$ cat config.mk
export PLATFORM = ihp-sg13g2
export DESIGN_NAME = dff_write_arbiter_flat
export DESIGN_NICKNAME = d
export VERILOG_FILES = /design/src/rtl/dff_write_arbiter_pkg.sv /design/src/rtl/dff_write_arbiter_if.sv /design/src/rtl/dff_write_arbiter_rr_priority_pick.sv /design/src/rtl/dff_write_arbiter.sv /design/src/flat_wrapper.sv
export SDC_FILE = /design/constraint.sdc
export NUM_CORES = 1
export LEC_CHECK = 0
export ABC_AREA = 1
export ABC_CLOCK_PERIOD_IN_PS = 1400
export BUFFER_PORTS_ARGS = -buffer_cell sg13g2_buf_2
export CORE_MARGIN = 20
export CORE_UTILIZATION = 50
export CTS_BUF_LIST = sg13g2_buf_4 sg13g2_buf_8 sg13g2_buf_16
export DETAILED_ROUTE_END_ITERATION = 7
export GPL_ROUTABILITY_DRIVEN = 0
export PLACE_DENSITY_LB_ADDON = 0.05
export SLEW_MARGIN = 20
export SYNTH_ARGS = -nofsm -noshare
export SYNTH_HDL_FRONTEND = slang
export SYNTH_SLANG_ARGS = --single-unit
$ cat constraint.sdc
create_clock -name CLK -period 1.4 [get_ports CLK]
set_clock_uncertainty 0.1 [all_clocks]
set_input_delay 0 -clock CLK [delete_from_list [all_inputs] [get_ports CLK]]
set_output_delay 0 -clock CLK [all_outputs]
set_load 0.01 [all_outputs]
$ cat src/rtl/dff_write_arbiter_pkg.sv
// Package dff_arb_pkg: shared definitions for the dff_write_arbiter slice.
//   state_t    - write sequencer states (IDLE -> GRANT -> COMMIT)
//   ptr_width  - number of bits needed to index NREQ requesters (minimum 1)
package dff_arb_pkg;

  typedef enum logic [1:0] {
    S_IDLE   = 2'd0,
    S_GRANT  = 2'd1,
    S_COMMIT = 2'd2
  } state_t;

  // Bits needed to hold an index in 0..n-1; a single requester still gets 1 bit.
  function automatic int ptr_width(input int n);
    int w;
    w = 1;
    while ((1 << w) < n) begin
      w = w + 1;
    end
    return w;
  endfunction

endpackage

$ cat src/rtl/dff_write_arbiter_if.sv
// Interface dff_write_arbiter_if: bundle between the requesting blocks and the
// shared-register arbiter.
//   req   NREQ        per-requester write request (level, held until ack)
//   data  NREQ*WIDTH  requester i's data in data[i*WIDTH +: WIDTH]
//   clr   1           synchronous clear request (level)
//   gnt   NREQ        one-hot grant
//   ack   NREQ        one-hot one-cycle write-done pulse
//   busy  1           a write sequence is in progress
//   Q     WIDTH       shared register value
//   Q_n   WIDTH       complement of the shared register value
// Modports: master = requester side, slave = arbiter side.
interface dff_write_arbiter_if #(
  parameter int NREQ  = 4,
  parameter int WIDTH = 8
);

  logic [NREQ-1:0]       req;
  logic [NREQ*WIDTH-1:0] data;
  logic                  clr;
  logic [NREQ-1:0]       gnt;
  logic [NREQ-1:0]       ack;
  logic                  busy;
  logic [WIDTH-1:0]      Q;
  logic [WIDTH-1:0]      Q_n;

  modport master (
    output req, data, clr,
    input  gnt, ack, busy, Q, Q_n
  );

  modport slave (
    input  req, data, clr,
    output gnt, ack, busy, Q, Q_n
  );

endinterface

$ cat src/rtl/dff_write_arbiter_rr_priority_pick.sv
// Module rr_priority_pick: combinational rotating priority encoder.
//   req  in   NREQ  request vector
//   ptr  in   PW    index with highest priority this round
//   any  out  1     at least one request is set
//   idx  out  PW    first set request scanning ptr, ptr+1, ... wrapping mod NREQ
module rr_priority_pick
  import dff_arb_pkg::*;
#(
  parameter int NREQ = 4,
  parameter int PW   = ptr_width(NREQ)
) (
  input  logic [NREQ-1:0] req,
  input  logic [PW-1:0]   ptr,
  output logic            any,
  output logic [PW-1:0]   idx
);

  logic [PW:0]   sum_s;
  logic [PW-1:0] cand_s;

  // Walk the offsets from ptr; the first hit (smallest offset) wins.
  always_comb begin
    any    = 1'b0;
    idx    = {PW{1'b0}};
    sum_s  = {(PW+1){1'b0}};
    cand_s = {PW{1'b0}};
    for (int off = 0; off < NREQ; off++) begin
      sum_s  = {1'b0, ptr} + (PW+1)'(off);
      // ptr < NREQ and off < NREQ, so one subtraction is enough to wrap.
      cand_s = (sum_s >= (PW+1)'(NREQ)) ? PW'(sum_s - (PW+1)'(NREQ)) : PW'(sum_s);
      idx    = (!any && req[cand_s]) ? cand_s : idx;
      any    = any | req[cand_s];
    end
  end

endmodule

$ cat src/rtl/dff_write_arbiter.sv
// Module dff_write_arbiter: round-robin arbiter owning one shared WIDTH-bit
// D-register with true (Q) and complement (Q_n) outputs. Each write runs
// IDLE -> GRANT -> COMMIT and returns a one-cycle ack to the winner.
//   CLK    in  clock, rising edge
//   RST_n  in  asynchronous active-low reset
//   bus    slave modport of dff_write_arbiter_if (req/data/clr in,
//          gnt/ack/busy/Q/Q_n out, all outputs registered)
module dff_write_arbiter
  import dff_arb_pkg::*;
#(
  parameter int NREQ  = 4,
  parameter int WIDTH = 8
) (
  input logic                CLK,
  input logic                RST_n,
  dff_write_arbiter_if.slave bus
);

  localparam int PW = ptr_width(NREQ);

  state_t           state_r;
  logic [PW-1:0]    ptr_r;
  logic [PW-1:0]    idx_r;
  logic [NREQ-1:0]  gnt_r;
  logic [NREQ-1:0]  ack_r;
  logic             busy_r;
  logic [WIDTH-1:0] q_r;
  logic [WIDTH-1:0] q_n_r;

  logic             pick_any_s;
  logic [PW-1:0]    pick_idx_s;
  logic [WIDTH-1:0] wr_data_s;
  logic [PW-1:0]    ptr_next_s;

  function automatic logic [NREQ-1:0] onehot(input logic [PW-1:0] i);
    return NREQ'(1'b1) << i;
  endfunction

  rr_priority_pick #(
    .NREQ (NREQ),
    .PW   (PW)
  ) u_pick (
    .req (bus.req),
    .ptr (ptr_r),
    .any (pick_any_s),
    .idx (pick_idx_s)
  );

  // Only the latched winner's data is ever written.
  assign wr_data_s  = bus.data[int'(idx_r)*WIDTH +: WIDTH];
  // After a completed write the requester just served drops to lowest priority.
  assign ptr_next_s = (idx_r == PW'(NREQ-1)) ? {PW{1'b0}} : idx_r + PW'(1'b1);

  assign bus.gnt  = gnt_r;
  assign bus.ack  = ack_r;
  assign bus.busy = busy_r;
  assign bus.Q    = q_r;
  assign bus.Q_n  = q_n_r;

  // Write sequencer, arbitration pointer and the shared Q/Q_n register.
  always_ff @(posedge CLK or negedge RST_n) begin
    if (!RST_n) begin
      state_r <= S_IDLE;
      ptr_r   <= {PW{1'b0}};
      idx_r   <= {PW{1'b0}};
      gnt_r   <= {NREQ{1'b0}};
      ack_r   <= {NREQ{1'b0}};
      busy_r  <= 1'b0;
      q_r     <= {WIDTH{1'b0}};
      q_n_r   <= {WIDTH{1'b1}};
    end else begin
      case (state_r)
        S_IDLE: begin
          ack_r <= {NREQ{1'b0}};
          if (bus.clr) begin
            // Clear wins over any pending request.
            q_r    <= {WIDTH{1'b0}};
            q_n_r  <= {WIDTH{1'b1}};
            gnt_r  <= {NREQ{1'b0}};
            busy_r <= 1'b0;
          end else if (pick_any_s) begin
            idx_r   <= pick_idx_s;
            gnt_r   <= onehot(pick_idx_s);
            busy_r  <= 1'b1;
            state_r <= S_GRANT;
          end else begin
            gnt_r  <= {NREQ{1'b0}};
            busy_r <= 1'b0;
          end
        end
        S_GRANT: begin
          gnt_r <= {NREQ{1'b0}};
          if (bus.req[idx_r]) begin
            q_r     <= wr_data_s;
            q_n_r   <= ~wr_data_s;
            ack_r   <= onehot(idx_r);
            state_r <= S_COMMIT;
          end else begin
            // Request withdrawn: abort without touching ptr or the register.
            ack_r   <= {NREQ{1'b0}};
            busy_r  <= 1'b0;
            state_r <= S_IDLE;
          end
        end
        S_COMMIT: begin
          ptr_r   <= ptr_next_s;
          gnt_r   <= {NREQ{1'b0}};
          ack_r   <= {NREQ{1'b0}};
          busy_r  <= 1'b0;
          state_r <= S_IDLE;
        end
        default: begin
          gnt_r   <= {NREQ{1'b0}};
          ack_r   <= {NREQ{1'b0}};
          busy_r  <= 1'b0;
          state_r <= S_IDLE;
        end
      endcase
    end
  end

endmodule

$ cat src/flat_wrapper.sv
// flat-port wrapper written by rule: the top's interface ports become plain ports
module dff_write_arbiter_flat import dff_arb_pkg::*;
#(
  parameter int NREQ  = 4,
  parameter int WIDTH = 8
)
  (CLK, RST_n, bus_req, bus_data, bus_clr, bus_gnt, bus_ack, bus_busy, bus_Q, bus_Q_n);
  dff_write_arbiter_if #(.NREQ(NREQ), .WIDTH(WIDTH)) bus_i ();
  input logic CLK;
  input logic RST_n;
  input wire logic [$bits(bus_i.req)-1:0] bus_req;
  input wire logic [$bits(bus_i.data)-1:0] bus_data;
  input wire logic [$bits(bus_i.clr)-1:0] bus_clr;
  output wire logic [$bits(bus_i.gnt)-1:0] bus_gnt;
  output wire logic [$bits(bus_i.ack)-1:0] bus_ack;
  output wire logic [$bits(bus_i.busy)-1:0] bus_busy;
  output wire logic [$bits(bus_i.Q)-1:0] bus_Q;
  output wire logic [$bits(bus_i.Q_n)-1:0] bus_Q_n;
  assign bus_i.req = bus_req;
  assign bus_i.data = bus_data;
  assign bus_i.clr = bus_clr;
  assign bus_gnt = bus_i.gnt;
  assign bus_ack = bus_i.ack;
  assign bus_busy = bus_i.busy;
  assign bus_Q = bus_i.Q;
  assign bus_Q_n = bus_i.Q_n;
  dff_write_arbiter #(.NREQ(NREQ), .WIDTH(WIDTH)) u_core (.CLK(CLK), .RST_n(RST_n), .bus(bus_i));
endmodule
# Word-level counts from Yosys, hierarchy flattened
# Index checks and enable logic that the tools add are counted.
# totals
in_bits	39
reg_bits	31
wordCells	90
out_inout_bits	25
# classes
n_shift	3
n_mux	38
eq_ne	8
reduce_logical	11
bitwise_logic	5
order_cmp	9
n_addsub	8
# ops
operator	count
$mux W8	4
$pmux W8 S2	2
$shiftx A32 B6 Y8	1
$mux W2	12
$mux W4	5
$lt A2 B3 Y1 const B	5
$bmux W1 S2	5
$ge A3 B3 Y1 const B	3
$mux W1	8
$not A8 Y8	1
$shl A1 B2 Y4 const A	2
$sub A2 B1 Y2 const B	4
$add A2 B2 Y3 const B	2
$ne A2 B2 Y1 const B	3
$reduce_and A3 Y1	2
$eq A2 B2 Y1 const B	2
$ne A2 B1 Y1 const B	2
$pmux W2 S2	1
$add A2 B1 Y3 const B	1
$ge A2 B3 Y1 const B	1
$logic_and A1 B1 Y1	3
$logic_not A1 Y1	3
$or A1 B1 Y1	3
$add A2 B1 Y2 const B	1
6 further kinds	6

# Depth between registers and ports, before layout
# Gate-level depths: netlist (run 1).
# depth
depth_word	14
ltp_mapped	13
ltp_nobuf	12

# Hierarchy
# Synthesis (run 1) repeated with hierarchy kept, for this count alone.
# unflattened
hier_cells	234
area_unflattened_um2	3222.4
# by_module_without_submodules
mod	cells_each	area_per_inst_um2	seq_area_each_um2	n_inst
dff_write_arbiter	190	2783.3	1518.7	1
rr_priority_pick	44	439.1	0.0	1

# Worst setup path after synthesis (run 1)
# Ideal clock, no wire load.
# synth_timing
kind	reg2reg
start	reg u_core.idx_r[0]
end	reg u_core.q_r[0], in the netlist u_core.bus.Q[0]
setup_time_ns	0.120
n_path_buf	1
stages_incl_launch_ff	10
arrival_time_ns	0.862
t_required_ns	1.180
period_less_slack_ns	1.082
path_slack_ns	0.318
path_cell_list	dfrbpq_1 inv_4 nor2_2 a22oi_1 and2_1 nor2b_2 inv_4 buf_8 nand3_1 nand2_1
# synth_via
elab_chain_len	4
word_cells_on_any_way	7
cone_classes	eq/ne: 1; shift: 1; mux: 4; reduce/logical: 1
# synth_rtl
item	line_no	text
from (decl)	dff_write_arbiter.sv:23	logic [PW-1:0] idx_r;
from (signal assigned)	dff_write_arbiter.sv:65	idx_r <= {PW{1'b0}};
from (signal assigned)	dff_write_arbiter.sv:82	idx_r <= pick_idx_s;
parallel branches: the longest is 4 deep, another holds $shiftx A32 B6 Y8	-	
to (signal assigned)	dff_write_arbiter.sv:69	q_r <= {WIDTH{1'b0}};
to (signal assigned)	dff_write_arbiter.sv:77	q_r <= {WIDTH{1'b0}};
to (signal assigned)	dff_write_arbiter.sv:94	q_r <= wr_data_s;
to (decl)	dff_write_arbiter.sv:27	logic [WIDTH-1:0] q_r;
# Several ways; the timed one is not identified. The select of a mux whose other input is x is not followed.
# A chain may end at the register's enable or synchronous reset.

# Worst setup path after layout (run 1)
# layout_timing
start	reg u_core.idx_r[0]
end	reg u_core.q_r[7], in the netlist u_core.bus.Q[7]
# The elaborated chain is that of the path after synthesis.

==> results of run 1 <==
## cells by family after synthesis
| family | after synthesis | share of synthesized area, % |
|---|---|---|
| simple gates | 96 | 26.8 |
| compound gates | 33 | 12.6 |
| flops | 31 | 51.7 |
| buf+inv | 25 | 7.97 |
| xor+xnor | 2 | 0.988 |
## layer usage
metal / global-route usage (%) / wire length, um / vias up
Metal1: - / - / 869
Metal2: 17.9 / 3590 / 737
Metal3: 12.5 / 3500 / 28
Metal4: 0 / 124 / 0
Metal5: 0 / 0 / -
## area by class of cell
class	count	area, um2	area share, %
timing repair buffer	107	1130	27.5
inverter	20	140	3.40
multi-input combinational	131	1180	28.8
clock buffer	9	131	3.18
clock inverter	1	5.44	0.132
sequential	31	1520	37.0
## flip-flops by register name, indices dropped and copies added, names as in the netlist
signal / cells
u_core.bus.Q: 8
u_core.bus.Q_n: 8
u_core.ptr_r: 2
u_core.state_r: 2
u_core.bus.ack: 4
u_core.bus.busy: 1
u_core.bus.gnt: 4
u_core.idx_r: 2
## cells in the final DEF (no fill, tap or decap), types with 2 or more instances in the layout
cell type	instances
a21o_1	9
a21oi_1	2
a22oi_1	18
buf_1	17
buf_2	64
buf_4	9
dfrbpq_1	30
dlygate4sd3_1	26
inv_1	14
inv_2	4
inv_4	2
nand2_1	48
nand2_2	6
nand3_1	19
nor2_1	13
nor2_2	4
nor2b_1	2
nor2b_2	2
o21ai_1	3
## path summary, 6_finish.rpt
| path | start | endpoint | slack, ns |
|---|---|---|---|
| max in group asynchronous | RST_n | u_core.bus.gnt[3] | 0.53 |
| hold / removal | bus_data[26] | u_core.bus.Q_n[2] | 0.01 |
| hold reg to reg | u_core.bus.Q_n[6] | u_core.bus.Q_n[6] | 0.20 |
| setup reg to reg | u_core.idx_r[0] | u_core.bus.Q[7] | 0.14 |
| setup / recovery | u_core.idx_r[0] | u_core.bus.Q[7] | 0.14 |
| min in group asynchronous | RST_n | u_core.bus.Q[5] | 0.28 |
## tightest hold or removal path, delay by kind of cell
kind,cells,cell delay (ns)
AO/OA/AOI/OAI,2,0.18
buffers and inverters,1,0.05
AND/OR/NAND/NOR,1,0.03
## per-stage QoR
stage          std cells  worst slack [ns]  area (um2)
2_1_floorplan        187             0.318        2940
3_3_place_gp         263             0.166        3550
3_5_place_dp         263             0.139        3550
4_1_cts              298             0.138        4090
5_1_grt              299            0.0775        4110
6_report             299             0.139        4110
## what timing repair did
item	CTS	global route
gates resized for setup	0	1
endpoints found under the setup margin	0	1
hold endpoints to repair	26	2
hold buffers	25	1
## power by group
group          switching [uW]  internal, uW
Clock                     210           237
Combinational             717           511
Sequential                117          1550
==> results.ini, run 1 <==
[cts]
h-tree-depth = 3
cts_buffer_depth = 2
cts_made_buffers = 9
clk_pin_slew_worst_paths_ns = 0.04
cts-root-buf = buf_4
cts_tree = built
clkLatencyLatePin_ns = 0.22
postCtsSetupBuffers = 0
clock-sinks = 31

[worst_setup_path]
path_class = reg -> reg
required_ns = 1.40
startpoint_type = register
path_cells = nand2_1, inv_2, a22oi_1, and2_1, nor2b_2, inv_4, buf_1, a21o_1, nand2_1
cp_max_fo = 7
cp-end-kind = register
worst_path_largest_cell_delay_ns = 0.25
cp.depth = 9
cp_top_family = simple AND/OR/NAND/NOR gates
reg2reg_depth = 9
critPathArrivalTime_ns = 1.26
crit_slowest_cell = dfrbpq_1
critPathBufInv = 3
cp_common_cell = nand2_1

[sta]
slew_violations = 0
drv_fanout = 0
final_hold_viol_count = 0
rsz0062_at_grt = no
post-route-min-period_ns = 1.26
worst_pin_slew_ns = 0.309
tns_ns = 0
fmax_mhz = 793
max-slew-margin-rel_pct = 87.7
min_period_over_period_pct = 90.0
setup_viol = 0
fin_hold_ws_ns = 0.0118

[run_status]
status = finished, final reports clean

[floorplan]
nWellTaps = 0
fp.dieH_um = 117
num_rows = 19
ios = 64
die-area_um2 = 13600
start_util_pct = 53.6
coreArea_um2 = 5480
die_w_um = 117

[layout]
antennaDiodeCount = 0
drive_gt1_share_pct = 31.4
nNetsFinal = 339
synthToLayoutAreaGrowth_pct = 39.9
nFillCells = 253
finish.utilization_pct = 75.0

[global_route]
overflow = 0
grt_pass1_vias = 1701
grt_max_degree = 9
antenna_found_initial = 0
grt_pass1_wl_um = 10900
groute.usage.overall_pct = 7.45

[detailed_routing]
wl_per_cell_um = 24.1
drt_iter0_markers = 90
ant_nets = 0
drcViolationCount = 0
drt-total-wl_um = 7210
via_per_inst = 5.46
vias = 1634
firstDrtPassIters = 4

[yosys]
synth.distinct_cells = 24
yosysMostFrequentCell = nand2_1
synth.ff_latch_count = 31
yosys-top-cells-count = nand2_1 (48), dfrbpq_1 (31), nand3_1 (19), a22oi_1 (18)
synth.largest_area_cell = dfrbpq_1
yosys_warnings = 1
yosys-top-cells-area = dfrbpq_1 (52%), nand2_1 (12%), a22oi_1 (6.6%), nand3_1 (5.9%), a21o_1 (3.9%)
ys.flop_type = dfrbpq_1
syn_inst = 187
yosysSeqAreaShare_pct = 51.7
syn_nets = 226
syn_area_um2 = 2940
syn_avg_cell_area_um2 = 15.7
yosys.area.top_type_share_pct = 51.7

[placed_design]
io_buffers = 63
dp_hpwl_um = 5320

[worst_hold_path]
holdPathStages = 4
hold_path_class = in -> reg

[power]
leakage_uw = 0.116
power.density_nw_per_um2 = 813
ir_worst_vdd_v = 0.00850
total_power_uw = 3340

[flow_run]
max_cap_viol_count = 0

Power figures use the tool's default switching activity.
==> run 2: changes to the inputs <==
--- a/config.mk
+++ b/config.mk
@@ -5,15 +5,16 @@
 export SDC_FILE = /design/constraint.sdc
 export NUM_CORES = 1
 export LEC_CHECK = 0
-export ABC_AREA = 1
 export ABC_CLOCK_PERIOD_IN_PS = 1400
 export BUFFER_PORTS_ARGS = -buffer_cell sg13g2_buf_2
 export CORE_MARGIN = 20
-export CORE_UTILIZATION = 50
+export CORE_UTILIZATION = 49
 export CTS_BUF_LIST = sg13g2_buf_4 sg13g2_buf_8 sg13g2_buf_16
+export CTS_CLUSTER_SIZE = 7
 export DETAILED_ROUTE_END_ITERATION = 7
 export GPL_ROUTABILITY_DRIVEN = 0
 export PLACE_DENSITY_LB_ADDON = 0.05
+export SETUP_SLACK_MARGIN = 0.3
 export SLEW_MARGIN = 20
 export SYNTH_ARGS = -nofsm -noshare
 export SYNTH_HDL_FRONTEND = slang
==> results.ini, run 2 <==
[power]
ir_worst_vdd_v = 0.00590  ; -31%
pwr-share-comb_pct = 33.5  ; -3.2 points
p_clk_share_pct = 13.0  ; -0.4 points
leakage_uw = 0.113  ; -1.9%
power.density_nw_per_um2 = 935  ; +15%
power.share.sequential_pct = 53.5  ; +3.6 points
p_sw_uw = 839  ; -20%
switching_share_pct = 25.1  ; -6.2 points
cell_internal_pwr_uw = 2510  ; +9.1%

[sta]
min_period_over_period_pct = 80.2  ; -9.8 points
rsz0062_at_grt = yes
slew_violations = 0  ; unchanged
post-route-min-period_ns = 1.12  ; -0.138 ns
max-slew-margin-rel_pct = 89.7  ; +2.0 points
worst_pin_slew_ns = 0.259  ; -0.0492 ns
setup_viol = 0  ; unchanged
final_hold_viol_count = 0  ; unchanged
fmax_mhz = 891  ; +12%
tns_ns = 0  ; unchanged
drv_fanout = 0  ; unchanged

[yosys]
syn_nets = 175  ; -23%
syn_inst = 136  ; -27%
yosys_warnings = 1  ; unchanged
syn_area_um2 = 2710  ; -7.6%
synth.largest_area_cell = dfrbpq_1
yosysMostFrequentCell = dfrbpq_1
synth.ff_latch_count = 31  ; unchanged
ys.flop_type = dfrbpq_1
yosys.area.top_type_share_pct = 55.9  ; +4.2 points
yosys-top-cells-count = dfrbpq_1 (31), o21ai_1 (30), inv_1 (20), mux4_1 (8)
synth.distinct_cells = 25  ; +4.2%
yosysSeqAreaShare_pct = 55.9  ; +4.2 points
yosys-top-cells-area = dfrbpq_1 (56%), mux4_1 (11%), o21ai_1 (10%), inv_1 (4.0%), buf_8 (1.7%)
syn_avg_cell_area_um2 = 20.0  ; +27%

[detailed_routing]
firstDrtPassIters = 4  ; unchanged
drt_iter0_markers = 100  ; +11%
vias = 1278  ; -22%
drt-total-wl_um = 6280  ; -13%
wl_metal4_um = 153  ; +23%
via_per_inst = 5.73  ; +4.9%
wl_metal2_um = 3540  ; -1.6%
wl_per_cell_um = 28.2  ; +17%
drcViolationCount = 0  ; unchanged
route.metal3.wl_um = 2590  ; -26%
ant_nets = 0  ; unchanged

[worst_setup_path]
path_class = reg -> reg
path_cells = mux2_1, and3_2, or3_1, buf_4, o21ai_1
critPathArrivalTime_ns = 1.11  ; -0.15 ns
cp_max_fo = 7  ; unchanged
cp-end-kind = register
startpoint_type = register
crit_slowest_cell = dfrbpq_2
worst_path_largest_cell_delay_ns = 0.21  ; -0.04 ns
required_ns = 1.39  ; about the same

[cts]
h-tree-depth = 3  ; unchanged
cts-root-buf = buf_4
cts_buffer_depth = 2  ; unchanged
clock-sinks = 31  ; unchanged
cts_made_buffers = 9  ; unchanged
clkLatencyLatePin_ns = 0.22  ; about the same
clk_pin_slew_worst_paths_ns = 0.04  ; about the same
cts_tree = built

[floorplan]
start_util_pct = 54.0  ; +0.38 points
coreArea_um2 = 5030  ; -8.2%
num_rows = 18  ; -1
nWellTaps = 0  ; unchanged
die_w_um = 114  ; -1.9%
ios = 64  ; unchanged
die-area_um2 = 13100  ; -3.8%
fp.dieH_um = 114  ; -1.9%

[placed_design]
io_buffers = 63  ; unchanged
placed_cells = 202  ; -23%
dp_hpwl_um = 4990  ; -6.2%

[layout]
antennaDiodeCount = 0  ; unchanged
nNetsFinal = 263  ; -22%
layout_common_cells = buf_2 (67), o21ai_1 (30), dfrbpq_1 (30)
mostFrequentLayoutCell = buf_2
drive_gt1_share_pct = 36.8  ; +5.3 points
finalNonFillerCells = 223  ; -25%
synthToLayoutAreaGrowth_pct = 31.8

[worst_hold_path]
hold_path_class = in -> reg

[run_status]
status = finished, final reports clean

[global_route]
overflow = 0  ; unchanged
grt_pass1_wl_um = 9090  ; -17%
grt_max_degree = 9  ; unchanged
grt_pass1_vias = 1287  ; -24%
antenna_found_initial = 0  ; unchanged
groute.usage.overall_pct = 6.89  ; -0.56 points

[flow_run]
max_cap_viol_count = 0  ; unchanged

run 2: cell type report:
class / count / area, um2
sequential: 31 / 1520
multi-input combinational: 77 / 989
inverter: 20 / 109
fill: 244 / 1450
clock buffer: 9 / 131
timing repair buffer: 85 / 824
clock inverter: 1 / 5.44
run 2: worst max-delay path: cells and delay by family (launching register included):
kind            cells  cell delay (ns)
mux                 1             0.17
buf+inv             1             0.12
simple gates        2             0.31
flops               1             0.21
compound gates      1             0.09
run 2: stage by stage:
| step | power [uW] | hold WS [ns] | area, um2 | util (%) | setup WS [ns] |
|---|---|---|---|---|---|
| after floorplan | 2510 | -0.00299 | 2710 | - | 0.280 |
| after global placement | 2820 | 0.133 | 3270 | 65.0 | 0.249 |
| after detailed placement | 2860 | 0.132 | 3270 | 65.0 | 0.181 |
| after CTS | 3350 | 0.0134 | 3550 | 70.6 | 0.294 |
| after global routing | 3520 | 0.0307 | 3580 | 71.1 | 0.218 |
| final | 3350 | 0.0218 | 3580 | 71.1 | 0.277 |
run 2: routing by layer:
layer,global-route usage (%),part of all wire (%)
Metal2,18.8,56
Metal3,9.87,41
Metal4,0,2.4
Metal5,0,0
run 2: cells by family (layout without fill, tap and decap cells):
family	Yosys count	in the layout	synth area share (%)
flip-flops	31	31	55.9
AO/OA/AOI/OAI	35	35	12.2
XOR/XNOR	1	1	0.535
multiplexers	10	10	12.6
buffers and inverters	28	115	7.62
AND/OR/NAND/NOR	31	31	11.1
run 2: worst paths after layout:
| check | from | endpoint | slack [ns] | depth (start not counted) |
|---|---|---|---|---|
| max | u_core.idx_r[0] | u_core.bus.Q_n[2] | 0.28 | 5 |
| min | bus_req[3] | u_core.bus.gnt[1] | 0.02 | 4 |
| max reg2reg | u_core.idx_r[0] | u_core.bus.Q_n[2] | 0.28 | 5 |
| min reg2reg | u_core.bus.Q_n[4] | u_core.bus.Q_n[4] | 0.20 | 2 |
| max in group asynchronous | RST_n | u_core.bus.gnt[0] | 0.64 | 3 |
| min in group asynchronous | RST_n | u_core.idx_r[0] | 0.26 | 2 |
run 2: power by group through the flow:
stage / registers (uW) / clock network (uW) / logic [uW]
after global routing: 1810 / 486 / 1230
after CTS: 1790 / 446 / 1120
after global placement: 1790 / 0 / 1040
after detailed placement: 1800 / 0 / 1060
after floorplan: 1790 / 0 / 721
final: 1790 / 436 / 1120
run 2: repair_timing:
action                                  CTS  global route
pin swaps                                 1             1
hold buffers                              6             0
endpoints found under the setup margin   16            19
hold endpoints to repair                  6             0
gates resized for setup                   7             2
setup buffers                             3             2
==> run 3: changes to the inputs <==
--- a/config.mk
+++ b/config.mk
@@ -5,10 +5,11 @@
 export SDC_FILE = /design/constraint.sdc
 export NUM_CORES = 1
 export LEC_CHECK = 0
-export ABC_CLOCK_PERIOD_IN_PS = 1400
+export ABC_AREA = 1
+export ABC_CLOCK_PERIOD_IN_PS = 1200
 export BUFFER_PORTS_ARGS = -buffer_cell sg13g2_buf_2
 export CORE_MARGIN = 20
-export CORE_UTILIZATION = 49
+export CORE_UTILIZATION = 50
 export CTS_BUF_LIST = sg13g2_buf_4 sg13g2_buf_8 sg13g2_buf_16
 export CTS_CLUSTER_SIZE = 7
 export DETAILED_ROUTE_END_ITERATION = 7
==> constraint.sdc (replaced) <==
create_clock -name CLK -period 1.2 [get_ports CLK]
set_clock_uncertainty 0.1 [all_clocks]
set_input_delay 0 -clock CLK [delete_from_list [all_inputs] [get_ports CLK]]
set_output_delay 0 -clock CLK [all_outputs]
set_load 0.01 [all_outputs]
==> results.ini, run 3 (synthesis gave the netlist of run 1 again) <==
[run_status]
status = finished with violations
violations = hold timing

[global_route]
antenna_found_initial = 0  ; unchanged
overflow = 0  ; unchanged
use_metal3_pct = 12.0  ; +2.2 points
grt_use_metal4_pct = 0.104  ; +0.10 points
grt_max_degree = 9  ; unchanged
groute.usage.overall_pct = 7.78  ; +0.89 points
use_metal2_pct = 20.0  ; +1.2 points
busiest_layer = Metal2
grt_pass1_wl_um = 11600  ; +28%
grt_pass1_vias = 1798  ; +40%

[power]
leakage_uw = 0.104  ; -8.1%
cell_internal_pwr_uw = 3030  ; +21%
pwr-share-comb_pct = 43.9  ; +10 points
power.share.sequential_pct = 43.4  ; -10 points
p_clk_share_pct = 12.7  ; -0.3 points
power.density_nw_per_um2 = 995  ; +6.3%
switching_share_pct = 31.7  ; +6.6 points
p_sw_uw = 1400  ; +67%
ir_worst_vdd_v = 0.0139  ; +130%

[layout]
antennaDiodeCount = 0  ; unchanged
mostFrequentLayoutCell = buf_2
multiInputGateArea_um2 = 1260  ; +28%
synthToLayoutAreaGrowth_pct = 51.9
drive_gt1_share_pct = 40.4  ; +3.7 points
nFillCells = 214  ; -12%
layout_common_cells = buf_2 (65), nand2_1 (34), dfrbpq_1 (29)
finish.utilization_pct = 81.4  ; +10 points
nNetsFinal = 353  ; +34%
seq_area_um2 = 1520  ; +0.12%

[worst_setup_path]
r2r_end = u_core.idx_r[0]
cp-startpoint = u_core.ptr_r[0]
critPathArrivalTime_ns = 1.18  ; +0.07 ns
cp_max_fo = 8  ; +1
regToRegSetupSlack_ns = 0.02  ; -0.25 ns
reg2reg_depth = 11  ; +6
worstSetupEndpoint = u_core.idx_r[0]
cp-end-kind = register
path_class = reg -> reg
startpoint_type = register
required_ns = 1.20  ; -0.19 ns
r2r_start = u_core.ptr_r[0]

[sta]
fin_hold_ws_ns = -0.0906  ; -0.112 ns
min_period_over_period_pct = 98.0  ; +18 points
setup_viol = 0  ; unchanged
worst_pin_slew_ns = 0.294  ; +0.0348 ns
slew_violations = 0  ; unchanged
max-slew-margin-rel_pct = 88.3  ; -1.4 points
fmax_mhz = 850  ; -4.5%
drv_fanout = 0  ; unchanged
tns_ns = 0  ; unchanged
rsz0062_at_grt = yes
final_hold_viol_count = 5  ; +5
post-route-min-period_ns = 1.18  ; +0.0532 ns

[placed_design]
dp_hpwl_um = 5130  ; +3.0%
io_buffers = 63  ; unchanged

[detailed_routing]
route.metal3.wl_um = 3480  ; +34%
wl_metal4_um = 394  ; +160%
firstDrtPassIters = 4  ; unchanged
drt_iter0_markers = 75  ; -25%
drcViolationCount = 0  ; unchanged
wl_metal2_um = 4120  ; +16%
vias = 1796  ; +41%
drt-total-wl_um = 7990  ; +27%
via_per_inst = 5.63  ; -1.8%
wl_per_cell_um = 25.0  ; -11%
ant_nets = 0  ; unchanged

[floorplan]
num_rows = 19  ; +1
die_w_um = 117  ; +1.9%
start_util_pct = 53.6  ; -0.38 points
die-area_um2 = 13600  ; +3.9%
nWellTaps = 0  ; unchanged
coreArea_um2 = 5480  ; +9.0%
fp.dieH_um = 117  ; +1.9%
ios = 64  ; unchanged

[cts]
cts-root-buf = buf_4
clock-sinks = 31  ; unchanged
cts_made_buffers = 9  ; unchanged
clk_pin_slew_worst_paths_ns = 0.04  ; about the same
h-tree-depth = 3  ; unchanged
clkLatencyLatePin_ns = 0.22  ; about the same
cts_tree = built
cts_buffer_depth = 2  ; unchanged

[flow_run]
max_cap_viol_count = 0  ; unchanged

[worst_hold_path]
hold_path_class = in -> reg

run 3: worst max-delay path, cell delays in order, from the launching register on:
cell      delay (ns)
dfrbpq_1        0.18
buf_8           0.09
xnor2_1         0.12
nand2_1         0.06
nand2_2         0.06
nor2_2          0.09
nand2_2         0.08
nor2_2          0.06
nor2b_2         0.06
inv_2           0.04
nand2_1         0.05
nand2_1         0.04
run 3: worst min path at each step:
stage	start	to	slack [ns]	cells after the start
final	bus_clr	u_core.bus.gnt[1]	-0.09	4
after global routing	bus_clr	u_core.bus.gnt[1]	-0.07	4
after CTS	bus_clr	u_core.bus.gnt[1]	-0.1	4
after detailed placement	RST_n	u_core.bus.Q_n[1]	0.13	1
after global placement	RST_n	u_core.bus.Q_n[1]	0.13	1
after floorplan	RST_n	u_core.bus.Q[0]	-0.003	0
run 3: area by class of cell:
class / instances / share of cell area (%)
Timing Repair Buffer: 121 / 30.6
Inverter: 20 / 3.17
Clock inverter: 7 / 0.854
Sequential cell: 31 / 34.1
Multi-Input combinational cell: 131 / 28.3
Clock buffer: 9 / 2.93
run 3: what timing repair did:
| item | 4_1_cts | 5_1_grt |
|---|---|---|
| setup endpoints to repair | 30 | 30 |
| resized for setup | 23 | 17 |
| pin swaps | 5 | 11 |
| hold endpoints to repair | 20 | 7 |
| gates cloned | 0 | 0 |
| hold buffers | 20 | 2 |
| setup buffers | 13 | 2 |
run 3: power by group through the flow:
stage               sequential [uW]  clock [uW]  combinational, uW
floorplan                      1940           0               1010
global placement               1930           0               1450
detailed placement             1930           0               1460
CTS                            1920         558               1750
global route                   1950         628               2120
finish                         1930         563               1950
run 3: stage by stage:
| stage | cell area, um2 | total power (uW) | instances | setup slack, ns |
|---|---|---|---|---|
| floorplan | 2950 | 2950 | 187 | 0.138 |
| global placement | 3610 | 3380 | 266 | 0.0145 |
| detailed placement | 3610 | 3390 | 266 | 0.0156 |
| CTS | 4330 | 4230 | 315 | 0.0630 |
| global route | 4460 | 4700 | 319 | -0.0571 |
| finish | 4460 | 4440 | 319 | 0.0239 |
run 3: layer usage:
metal   part of all wire [%]  up-vias
Metal4                   4.9        0
Metal3                    44       63
Metal2                    52      830
Metal1                     -      903
Metal5                     0        -
